## src/rtl/instr_fetch_unit.sv

```systemverilog
// Instruction fetch unit: owns the program counter, addresses the 16-bit
// instruction RAM, registers each fetched word and hands it to decode over a
// valid/ready handshake. Supports branch redirect, back-pressure stalls and
// HALT detection.
`timescale 1ns/1ps

module instr_fetch_unit #(
    parameter logic [7:0] RESET_PC = 8'h00,
    parameter logic [3:0] OP_NOP   = 4'h0,
    parameter logic [2:0] FN_HALT  = 3'h7
) (
    input  logic        CLK,
    input  logic        RESET_N,
    input  logic        START,
    output logic [7:0]  IMEM_ADDR,
    input  logic [15:0] IMEM_Q,
    output logic [15:0] INSN,
    output logic [7:0]  INSN_PC,
    output logic        INSN_VALID,
    input  logic        INSN_READY,
    input  logic        REDIRECT,
    input  logic [7:0]  REDIRECT_ADDR,
    output logic        HALTED,
    output logic [15:0] FETCH_COUNT
);

    typedef enum logic [1:0] {
        ST_IDLE,
        ST_RUN,
        ST_HALTED
    } state_t;

    // The PC is always even, including straight out of reset.
    localparam logic [7:0] PC_INIT = {RESET_PC[7:1], 1'b0};

    state_t      state_q, state_d;
    logic [7:0]  pc_q, pc_d;
    logic [15:0] insn_q, insn_d;
    logic [7:0]  insn_pc_q, insn_pc_d;
    logic        insn_valid_q, insn_valid_d;
    logic        halted_q, halted_d;
    logic [15:0] fetch_count_q, fetch_count_d;

    logic        slot_free;
    logic        is_halt;
    logic [7:0]  redirect_pc;

    // The output register can take a new word when empty or being drained.
    assign slot_free   = !insn_valid_q || INSN_READY;
    assign is_halt     = (IMEM_Q[15:12] == OP_NOP) && (IMEM_Q[2:0] == FN_HALT);
    assign redirect_pc = {REDIRECT_ADDR[7:1], 1'b0};

    // Next-state logic: redirect beats capture, capture beats stall.
    always_comb begin
        // NOTE: every _d starts as its _q so no path through the case infers a latch.
        state_d       = state_q;
        pc_d          = pc_q;
        insn_d        = insn_q;
        insn_pc_d     = insn_pc_q;
        insn_valid_d  = insn_valid_q;
        halted_d      = halted_q;
        fetch_count_d = fetch_count_q;

        case (state_q)
            ST_IDLE: begin
                if (REDIRECT) begin
                    pc_d = redirect_pc;
                end
                if (START) begin
                    state_d = ST_RUN;
                end
            end

            ST_RUN: begin
                if (REDIRECT) begin
                    pc_d         = redirect_pc;
                    insn_valid_d = 1'b0;
                end else if (slot_free) begin
                    insn_d       = IMEM_Q;
                    insn_pc_d    = pc_q;
                    insn_valid_d = 1'b1;
                    if (fetch_count_q != 16'hFFFF) begin
                        fetch_count_d = fetch_count_q + 16'd1;
                    end
                    if (is_halt) begin
                        state_d  = ST_HALTED;
                        halted_d = 1'b1;
                    end else begin
                        pc_d = pc_q + 8'd2;
                    end
                end
            end

            ST_HALTED: begin
                // Only the handshake still moves: the HALT word drains, nothing refills.
                if (insn_valid_q && INSN_READY) begin
                    insn_valid_d = 1'b0;
                end
            end

            default: begin
                state_d = ST_IDLE;
            end
        endcase
    end

    // State and output registers; reset discards any pending instruction.
    always_ff @(posedge CLK or negedge RESET_N) begin
        if (!RESET_N) begin
            state_q       <= ST_IDLE;
            pc_q          <= PC_INIT;
            insn_q        <= 16'h0000;
            insn_pc_q     <= 8'h00;
            insn_valid_q  <= 1'b0;
            halted_q      <= 1'b0;
            fetch_count_q <= 16'h0000;
        end else begin
            // NOTE: non-blocking assignments so every flop samples pre-edge values.
            state_q       <= state_d;
            pc_q          <= pc_d;
            insn_q        <= insn_d;
            insn_pc_q     <= insn_pc_d;
            insn_valid_q  <= insn_valid_d;
            halted_q      <= halted_d;
            fetch_count_q <= fetch_count_d;
        end
    end

    assign IMEM_ADDR   = pc_q;
    assign INSN        = insn_q;
    assign INSN_PC     = insn_pc_q;
    assign INSN_VALID  = insn_valid_q;
    assign HALTED      = halted_q;
    assign FETCH_COUNT = fetch_count_q;

endmodule

```

## config.mk

```make
export PLATFORM = ihp-sg13g2
export DESIGN_NAME = instr_fetch_unit
export DESIGN_NICKNAME = d
export VERILOG_FILES = /design/src/rtl/instr_fetch_unit.sv
export SDC_FILE = /design/constraint.sdc
export NUM_CORES = 1
export LEC_CHECK = 0
export ABC_AREA = 1
export ABC_CLOCK_PERIOD_IN_PS = 2300
export BUFFER_PORTS_ARGS = -buffer_cell sg13g2_buf_4
export CAP_MARGIN = 20
export CORE_MARGIN = 20
export CORE_UTILIZATION = 52
export CTS_CLUSTER_DIAMETER = 150
export DETAILED_ROUTE_END_ITERATION = 12
export PLACE_DENSITY = 0.91
export SLEW_MARGIN = 15
export SYNTH_ARGS = -nofsm -noshare
export SYNTH_HDL_FRONTEND = slang
export SYNTH_SLANG_ARGS = --single-unit
```

## constraint.sdc

```tcl
create_clock -name CLK -period 2.3 [get_ports CLK]
set_input_delay 0.23 -clock CLK [delete_from_list [all_inputs] [get_ports CLK]]
set_output_delay 0.23 -clock CLK [all_outputs]
set_load 0.02 [all_outputs]
```

==> results.yml, run 1 <==
floorplan:
  fp.coreArea_um2: 7845
  num_io_pins: 79
  fp.dieArea_um2: 17090
  dieHeight_um: 130.7
  rows: 23
  die_w_um: 130.7
  taps: 0
  start_util: 0.5458
critical_path:
  cp_data_arrival_time_ps: 2140
  critPathBufInv: 2
  rr_worst_depth: 12
  worstSetupStartpointType: "register"
  critical_path_class: "reg2reg"
  cp_slowest_stage_delay_ps: 240
  r2r-start: "FETCH_COUNT[1]$_DFFE_PN0P_"
  cp_slowest_cell: "nand4_1"
  reg2reg_slack_ps: 280
  r2r-end: "FETCH_COUNT[5]$_DFFE_PN0P_"
  crit_required_ps: 2410
  crit_chain: "nand2_2 > nor3_2 > nand4_1 > buf_2 > nor3_2 > nand4_1 > nor2_1 > nand3_1 > nand2_2 > buf_1 > nand3_1 > nand2_1"
  crit_path_end_kind: "register"
  crit_fanout: 8
  critPathTopFamily: "simple AND/OR/NAND/NOR gates"
cells_and_area:
  seq_area_um2: 2449
  final_common_cell: "buf_4"
  nets: 380
  antenna_cells: 0
  final_cell_mix: "buf_4, dfrbpq_1, inv_1"
  multi_input_area_um2: 1548
  drive_above_1_share: 0.2535
  syn_to_final_growth_pct: 30.85
  fill_cells: 376
clock_network:
  clock_latency_ps: 230
  hold_buffers: 0
  cts_resized: 0
  numCtsBuffers: 9
  cts-root-buf: "buf_4"
  cts_setup_buffers: 0
  cts_tree: "built"
  clock_path_buffers: 2
  htreeDepth: 3
  clk_pin_slew_worst_paths_ps: 50
  cts_sinks: 50
timing:
  final.setup.tns_ps: 0
  rsz0062_at_grt: "false"
  fin_crit_ps: 2022
  setup_viol: 0
  final-hold-violation-count: 0
  drv_slew: 0
  drv_fanout: 0
  finClkSkew_ps: 6.833
  maxSlewHeadroom: 0.9063
  max_clock_freq_mhz: 494.5
  fin_crit_sh: 0.8792
  worst_pin_slew_ps: 235.0
synth:
  synthCells: 250
  ys_types: 23
  syn_avg_cell_area_um2: 17.13
  yosys_warnings: 1
  ys_ff_latch: 50
  synth_seq_area_share: 0.5721
  netlist_area_um2: 4282
global_routing:
  grt_pass1_vias: 2096
  grt_max_degree: 9
  grt_pass1_wl_um: 13920
  use_metal2: 0.1969
  busiest_layer: "Metal2"
  grtUsagemetal3: 0.1057
  overflow: 0
  antenna_found_initial: 0
  use_metal4: 0
  gr-usage-all-layers: 0.07267
min_path:
  hold_class: "in2reg"
  min_to: "IMEM_ADDR[1]$_DFFE_PN0P_"
  hold_start: "REDIRECT_ADDR[1]"
  worstHoldPathCells: 3
run_status:
  outcome: "completed"
power:
  vdd_drop_max_v: 0.002957
  p_per_area_nw_per_um2: 380.0
  total_power_mw: 2.129
  p_leak_nw: 179.3
routing:
  first_pass_iters: 4
  wl_per_cell_um: 24.92
  metal3_length_um: 3850
  vias: 2041
  route.detailed.drc: 0
  routed-wl-metal4_um: 89
  dr.first_iter.drc_count: 97
  drt-total-wl_um: 8847
  viasPerCell: 5.749
  ant_nets: 0
  drt-metal2-wl_um: 4906
placement:
  dpl.hpwl_um: 7018
  routabilityCongestion: 0.5630
  port_buffers: 75
job:
  cap_viol_max_count: 0
[kinds of logic (layout without fill, tap and decap cells)]
group,Yosys count,count (layout),share of synthesized area
muxes,12,12,0.05085
DFF,50,50,0.5721
buffers and inverters,40,144,0.06483
and+or+nand+nor,105,105,0.2093
xor gates and xnor gates,8,8,0.02712
AOI/OAI and AO/OA,34,34,0.07411
other,1,2,0.001695
[worst max path at each step]
| stage | from | to | slack [ps] | cells past startpoint |
|---|---|---|---|---|
| 2_1_floorplan | FETCH_COUNT[0]$_DFFE_PN0P_ | FETCH_COUNT[9]$_DFFE_PN0P_ | 600 | 10 |
| 3_3_place_gp | FETCH_COUNT[0]$_DFFE_PN0P_ | FETCH_COUNT[0]$_DFFE_PN0P_ | 350 | 11 |
| 3_5_place_dp | FETCH_COUNT[1]$_DFFE_PN0P_ | FETCH_COUNT[5]$_DFFE_PN0P_ | 210 | 11 |
| 4_1_cts | FETCH_COUNT[1]$_DFFE_PN0P_ | FETCH_COUNT[5]$_DFFE_PN0P_ | 200 | 11 |
| 5_1_grt | FETCH_COUNT[1]$_DFFE_PN0P_ | FETCH_COUNT[13]$_DFFE_PN0P_ | 80 | 12 |
| 6_report | FETCH_COUNT[1]$_DFFE_PN0P_ | FETCH_COUNT[5]$_DFFE_PN0P_ | 280 | 12 |
[synth_stat cells (all sizes together)]
master | n | area (um2)
buf | 10 | 114.3
xor2 | 3 | 43.55
nand3 | 34 | 308.4
nand4 | 3 | 32.66
a22oi | 5 | 54.24
mux2 | 12 | 217.7
dfrbpq | 50 | 2449
nor2b | 6 | 54.43
tielo | 1 | 7.258
nor3 | 3 | 48.99
nor4 | 2 | 21.77
nand2b | 2 | 18.14
nor2 | 26 | 188.7
nand3b | 1 | 12.70
xnor2 | 5 | 72.58
inv | 30 | 163.3
nand2 | 28 | 210.5
o21ai | 10 | 90.72
a21oi | 19 | 172.4
[registers in the layout, summed over array words and instances, names as in the netlist]
name and flops:
FETCH_COUNT 16, HALTED 1, IMEM_ADDR 7, INSN 16, INSN_PC 7, INSN_VALID 1, state_q 2
[cell type report]
class | instances | share of cell area
multi-input cells | 159 | 0.2762
inverters | 30 | 0.02915
tie cells | 2 | 0.002591
repair buffers | 99 | 0.2257
flip-flops and latches | 50 | 0.4372
clock inverters | 6 | 0.005829
clock buffers | 9 | 0.02332
[tightest hold or removal path: stages]
cell and delay (ps):
buf_4 60, nand2_1 30, a22oi_1 50
[report_power, final]
group	switching [mW]	internal [mW]
Clock	0.191	0.152
Combinational	0.213	0.208
Sequential	0.0580	1.31
Total	0.462	1.67
[per-stage QoR]
stage	hold WS [ps]	cell area (um2)	instances	util	worst slack [ps]
finish	168.6	5603	355	0.7142	277.9
global route	151.6	5603	355	0.7142	83.32
CTS	155.1	5587	353	0.7121	203.6
detailed placement	280.6	5423	338	0.6913	211.6
global placement	277.1	5423	338	0.6913	353.6
floorplan	313.1	4289	251	-	595.5
[routing by layer]
| metal | share of wire | up-vias |
|---|---|---|
| Metal3 | 0.44 | 24 |
| Metal2 | 0.55 | 952 |
| Metal5 | 0 | - |
| Metal1 | - | 1065 |
| Metal4 | 0.010 | 0 |
No activity file was read; power rests on OpenSTA's default activity.
==> run 2, diff against run 1 <==
--- a/config.mk
+++ b/config.mk
@@ -6,14 +6,14 @@
 export NUM_CORES = 1
 export LEC_CHECK = 0
 export ABC_AREA = 1
-export ABC_CLOCK_PERIOD_IN_PS = 2300
+export ABC_CLOCK_PERIOD_IN_PS = 1700
 export BUFFER_PORTS_ARGS = -buffer_cell sg13g2_buf_4
 export CAP_MARGIN = 20
 export CORE_MARGIN = 20
-export CORE_UTILIZATION = 52
+export CORE_UTILIZATION = 47
 export CTS_CLUSTER_DIAMETER = 150
 export DETAILED_ROUTE_END_ITERATION = 12
-export PLACE_DENSITY = 0.91
+export PLACE_DENSITY = 0.87
 export SLEW_MARGIN = 15
 export SYNTH_ARGS = -nofsm -noshare
 export SYNTH_HDL_FRONTEND = slang
==> constraint.sdc (replaced) <==
create_clock -name CLK -period 1.7 [get_ports CLK]
set_input_delay 0.17 -clock CLK [delete_from_list [all_inputs] [get_ports CLK]]
set_output_delay 0.17 -clock CLK [all_outputs]
set_load 0.02 [all_outputs]
==> run 2 against run 1 <==
Net effect: non-clock buffer count is 20 higher; flip-flop and latch count stayed put; setup slack worse by 170 ps; maximum frequency is 27% higher; clock skew hardly changed; register-to-register slack worse by 170 ps; highest routed layer unchanged.
==> results.yml, run 2 (same netlist as run 1, synthesis figures left out) <==
run_status:
  outcome: "completed"
global_routing:
  gr-usage-all-layers: 0.06891
  grt_max_degree: 9
  grt_pass1_vias: 2098
  grt_pass1_wl_um: 13800
  overflow: 0
  antenna_found_initial: 0
clock_network:
  cts_tree: "built"
  clock_latency_ps: 240
  clock_path_buffers: 2
  cts-root-buf: "buf_4"
  numCtsBuffers: 9
  cts_sinks: 50
  htreeDepth: 3
  clk_pin_slew_worst_paths_ps: 50
min_path:
  hold_start: "IMEM_Q[1]"
  hold_class: "in2reg"
placement:
  routabilityCongestion: 0.5134
  port_buffers: 75
  dpl.hpwl_um: 7173
cells_and_area:
  postLayoutCoreUtil: 0.6721
  syn_to_final_growth_pct: 35.34
  final_cell_mix: "buf_4, dfrbpq_1, buf_1"
  nets: 400
  antenna_cells: 0
  drive_above_1_share: 0.2660
  final_common_cell: "buf_4"
critical_path:
  worstSetupStartpointType: "register"
  r2r-start: "FETCH_COUNT[0]$_DFFE_PN0P_"
  startpoint: "FETCH_COUNT[0]$_DFFE_PN0P_"
  crit_path_end_kind: "register"
  cp_data_arrival_time_ps: 1720
  critical_path_class: "reg2reg"
  crit_fanout: 6
  crit_required_ps: 1820
floorplan:
  num_io_pins: 79
  rows: 24
  fp.coreArea_um2: 8622
  dieHeight_um: 135.5
  fp.dieArea_um2: 18350
  start_util: 0.4966
  taps: 0
  die_w_um: 135.5
routing:
  drt-total-wl_um: 9038
  dr.first_iter.drc_count: 123
  ant_nets: 0
  vias: 2059
  wl_per_cell_um: 24.04
  route.detailed.drc: 0
  viasPerCell: 5.476
  first_pass_iters: 4
timing:
  fin_crit_sh: 0.9394
  rsz0062_at_grt: "true"
  worst_pin_slew_ps: 276.9
  finClkSkew_ps: 6.982
  setup_viol: 0
  final-hold-violation-count: 0
  hold_ws_ps: 117.5
  drv_slew: 0
  drv_fanout: 0
  max_clock_freq_mhz: 626.2
  fin_crit_ps: 1597
  maxSlewHeadroom: 0.8896
  final.setup.tns_ps: 0
power:
  p_comb_frac: 0.212
  p_leak_nw: 215.8
  vdd_drop_max_v: 0.01041
  p_seq_frac: 0.625
  p_clk_frac: 0.163
  p_sw_frac: 0.2186
  total_power_mw: 2.937
  p_per_area_nw_per_um2: 506.7
  p_int_mw: 2.295
  p_sw_mw: 0.6419
job:
  cap_viol_max_count: 0
==> run 2: metal layers <==
layer | wire, um | vias up | GRT usage
Metal4 | 227 | 0 | 0.001569
Metal2 | 4796 | 903 | 0.1747
Metal5 | 0 | - | 0
Metal3 | 4014 | 42 | 0.1078
Metal1 | - | 1114 | -
==> run 2: what timing repair did <==
item	in CTS	in global routing
setup endpoints to repair	8	14
setup buffers	2	11
gates resized for setup	0	4
pin swaps	1	13
hold buffers	0	0
==> run 2: through the flow <==
step	setup slack (ps)	std cells	area, um2
global route	-36.17	376	5795
detailed placement	9.782	347	5521
floorplan	2.154	251	4293
global placement	43.32	347	5521
CTS	42.68	365	5706
finish	103.0	376	5795
==> run 2: power by group through the flow <==
stage               clock network, mW  registers (mW)  logic [mW]
floorplan                           0            1.95       0.183
global placement                    0            1.86       0.580
detailed placement                  0            1.86       0.592
CTS                             0.495            1.84       0.598
global route                    0.535            1.85       0.677
finish                          0.477            1.84       0.623
==> run 2: path summary, 6_finish.rpt <==
check / cells past startpoint / end / slack, ps
hold reg to reg: 1 / HALTED$_DFFE_PN0P_ / 290
setup / recovery: 11 / FETCH_COUNT[8]$_DFFE_PN0P_ / 100
min in group asynchronous: 1 / IMEM_ADDR[3]$_DFFE_PN0P_ / 140
hold / removal: 3 / INSN[1]$_DFFE_PN0P_ / 120
max in group asynchronous: 3 / FETCH_COUNT[2]$_DFFE_PN0P_ / 1060
setup reg to reg: 11 / FETCH_COUNT[8]$_DFFE_PN0P_ / 100
==> run 2: worst max-delay path: stages, from the launching register on <==
cell	delay, ps
dfrbpq_2	210
nand2_2	70
nor3_2	110
nand4_1	180
nor3_2	110
nand4_1	160
buf_1	120
nor3_2	130
nand3_1	150
buf_2	140
nand3_1	60
nand2_1	60
==> run 2: layout make-up <==
cell class	instances	area, um2
clock buffers	10	137.9
clock inverters	6	32.66
fillers	431	2827
inverters	30	163.3
multi-input cells	159	1551
flip-flops and latches	50	2455
tie cells	2	14.52
repair buffers	119	1441
==> run 3, diff against run 2 <==
--- a/config.mk
+++ b/config.mk
@@ -5,15 +5,15 @@
 export SDC_FILE = /design/constraint.sdc
 export NUM_CORES = 1
 export LEC_CHECK = 0
-export ABC_AREA = 1
 export ABC_CLOCK_PERIOD_IN_PS = 1700
 export BUFFER_PORTS_ARGS = -buffer_cell sg13g2_buf_4
 export CAP_MARGIN = 20
 export CORE_MARGIN = 20
-export CORE_UTILIZATION = 47
+export CORE_UTILIZATION = 46
 export CTS_CLUSTER_DIAMETER = 150
 export DETAILED_ROUTE_END_ITERATION = 12
-export PLACE_DENSITY = 0.87
+export HOLD_SLACK_MARGIN = 0.03
+export PLACE_DENSITY = 0.86
 export SLEW_MARGIN = 15
 export SYNTH_ARGS = -nofsm -noshare
 export SYNTH_HDL_FRONTEND = slang
==> run 3 against run 2 <==
Net effect: via count shrank 15%; clock skew shrank 2.8 ps; critical path type unchanged; utilization shrank 4.0 points; sequential power shrank 12%; combinational power shrank 76%; hold slack gained 13 ps; setup slack gained 290 ps; maximum frequency grew 22%; register-to-register slack gained 290 ps; routed wire length shrank 9.7%; flip-flop and latch count is the same.
==> results.yml, run 3 <==
timing:
  final-hold-violation-count: 0
  setup_viol: 0
  max_clock_freq_mhz: 765.5
  final.setup.tns_ps: 0
  drv_fanout: 0
  maxSlewHeadroom: 0.8252
  drv_slew: 0
  fin_crit_ps: 1306
  worst_pin_slew_ps: 438.2
  fin_crit_sh: 0.7684
  finClkSkew_ps: 4.137
  rsz0062_at_grt: "false"
routing:
  drt-total-wl_um: 8162
  ant_nets: 0
  wl_per_cell_um: 27.39
  dr.first_iter.drc_count: 67
  viasPerCell: 5.852
  route.detailed.drc: 0
  first_pass_iters: 4
  vias: 1744
clock_network:
  hold_buffers: 0
  cts_resized: 0
  cts_tree: "built"
  cts_sinks: 50
  numCtsBuffers: 9
  cts-root-buf: "buf_4"
  clock_path_buffers: 2
  clock_latency_ps: 230
  cts_setup_buffers: 0
  clk_pin_slew_worst_paths_ps: 50
  htreeDepth: 3
global_routing:
  grt_pass1_wl_um: 12830
  grt_max_degree: 9
  grt_pass1_vias: 1912
  antenna_found_initial: 0
  overflow: 0
  gr-usage-all-layers: 0.06497
cells_and_area:
  syn_to_final_growth_pct: 31.30
  nets: 323
  antenna_cells: 0
  final_cell_mix: "buf_4, dfrbpq_1, mux2_1"
  fill_cells: 439
  final_common_cell: "buf_4"
  drive_above_1_share: 0.3054
  design_area_um2: 5420
min_path:
  hold_class: "in2reg"
  worstHoldPathCells: 2
synth:
  ys_types: 32
  synth_seq_area_share: 0.5934
  syn_avg_cell_area_um2: 20.54
  synth_top_cell_by_area: "dfrbpq_1"
  synthTopCellsByArea: "dfrbpq_1, mux2_1, nand2_1"
  ys_ff_latch: 50
  synth_top_area_share: 0.5934
  synth_flop_cell: "dfrbpq_1"
  netlist_top_cells_count: "dfrbpq_1, mux2_1, nand2_1, a21oi_1, nand3_1"
  synthCells: 201
  netlist_area_um2: 4128
  yosys_warnings: 1
  yosysMostFrequentCell: "dfrbpq_1"
power:
  p_comb_frac: 0.066
  p_seq_frac: 0.729
  vdd_drop_max_v: 0.002440
  p_clk_frac: 0.205
  p_sw_frac: 0.1517
  p_sw_mw: 0.3379
  p_leak_nw: 235.4
  p_int_mw: 1.890
  p_per_area_nw_per_um2: 411.1
critical_path:
  crit_fanout: 8
  cp_data_arrival_time_ps: 1420
  crit_path_end_kind: "register"
  rr_worst_depth: 5
  worstSetupStartpointType: "register"
  critical_path_class: "reg2reg"
  crit_required_ps: 1810
placement:
  dpl.hpwl_um: 6664
  routabilityCongestion: 0.5176
  dpl_cell_area_um2: 5256
  port_buffers: 75
floorplan:
  dieHeight_um: 134.7
  start_util: 0.4812
  rows: 24
  fp.dieArea_um2: 18150
  taps: 0
  num_io_pins: 79
  fp.coreArea_um2: 8578
  die_w_um: 134.7
job:
  cap_viol_max_count: 0
run_status:
  outcome: "completed"
## run 3: cell count changes after synthesis, sizes merged, moves of 5 or more
| cell | before | now |
|---|---|---|
| inv | 30 | 6 |
| nand3 | 34 | 13 |
| nor2 | 26 | 12 |
| mux2 | 12 | 24 |
| nand2 | 28 | 17 |
| a21oi | 19 | 13 |
| nand2b | 2 | 7 |
## run 3: worst paths after layout
kind                                        start                    endpoint  slack [ps]
max                        state_q[1]$_DFFE_PN0P_  FETCH_COUNT[9]$_DFFE_PN0P_         390
min                                     IMEM_Q[8]         INSN[8]$_DFFE_PN0P_         130
max reg2reg                state_q[1]$_DFFE_PN0P_  FETCH_COUNT[9]$_DFFE_PN0P_         390
min reg2reg                    HALTED$_DFFE_PN0P_          HALTED$_DFFE_PN0P_         290
max in group asynchronous                 RESET_N         INSN[8]$_DFFE_PN0P_        1070
min in group asynchronous                 RESET_N      INSN_PC[5]$_DFFE_PN0P_         140
## run 3: cell families (layout without fill, tap and decap cells)
group,Yosys count,count (layout),synth area share
multiplexers,24,24,0.1055
XOR/XNOR,6,6,0.02110
AND/OR/NAND/NOR,79,79,0.1868
buffers and inverters,12,108,0.02286
AO/OA/AOI/OAI,29,29,0.06854
other,1,2,0.001758
flip-flops,50,50,0.5934
## run 3: area by class of cell
cell class	count	area [um2]	area share
inverter	6	32.66	0.006026
clock buffer	9	130.6	0.02410
multi-input combinational	138	1577	0.2909
clock inverter	6	32.66	0.006026
sequential	50	2449	0.4520
tie	2	14.52	0.002678
timing repair buffer	87	1183	0.2183
## run 3: power by group through the flow
stage,registers (mW),clock network (mW),logic (mW)
2_1_floorplan,1.66,0,0.0280
3_3_place_gp,1.64,0,0.146
3_5_place_dp,1.64,0,0.150
4_1_cts,1.62,0.468,0.150
5_1_grt,1.63,0.509,0.160
6_report,1.62,0.456,0.148
## run 3: critical path: stages, from the launching register on
cell,delay [ps]
dfrbpq_1,230
nand2b_2,160
or3_1,290
nor3_2,210
nand3_1,150
mux2_1,150
## run 3: per-layer routing
metal,wire length [um],share of wire,up-vias,global-route usage
Metal1,-,-,944,-
Metal2,4541,0.56,780,0.1681
Metal3,3524,0.43,20,0.1002
Metal4,96,0.012,0,0
Metal5,0,0,-,0
## run 3: stage by stage
step	hold slack [ps]	cells	worst slack, ps	power, mW	utilization
2_1_floorplan	267.0	202	517.3	1.688	-
3_3_place_gp	277.0	283	427.8	1.789	0.6127
3_5_place_dp	278.3	283	398.7	1.794	0.6127
4_1_cts	117.3	298	382.8	2.243	0.6318
5_1_grt	103.9	298	272.7	2.294	0.6318
6_report	130.4	298	393.7	2.228	0.6318
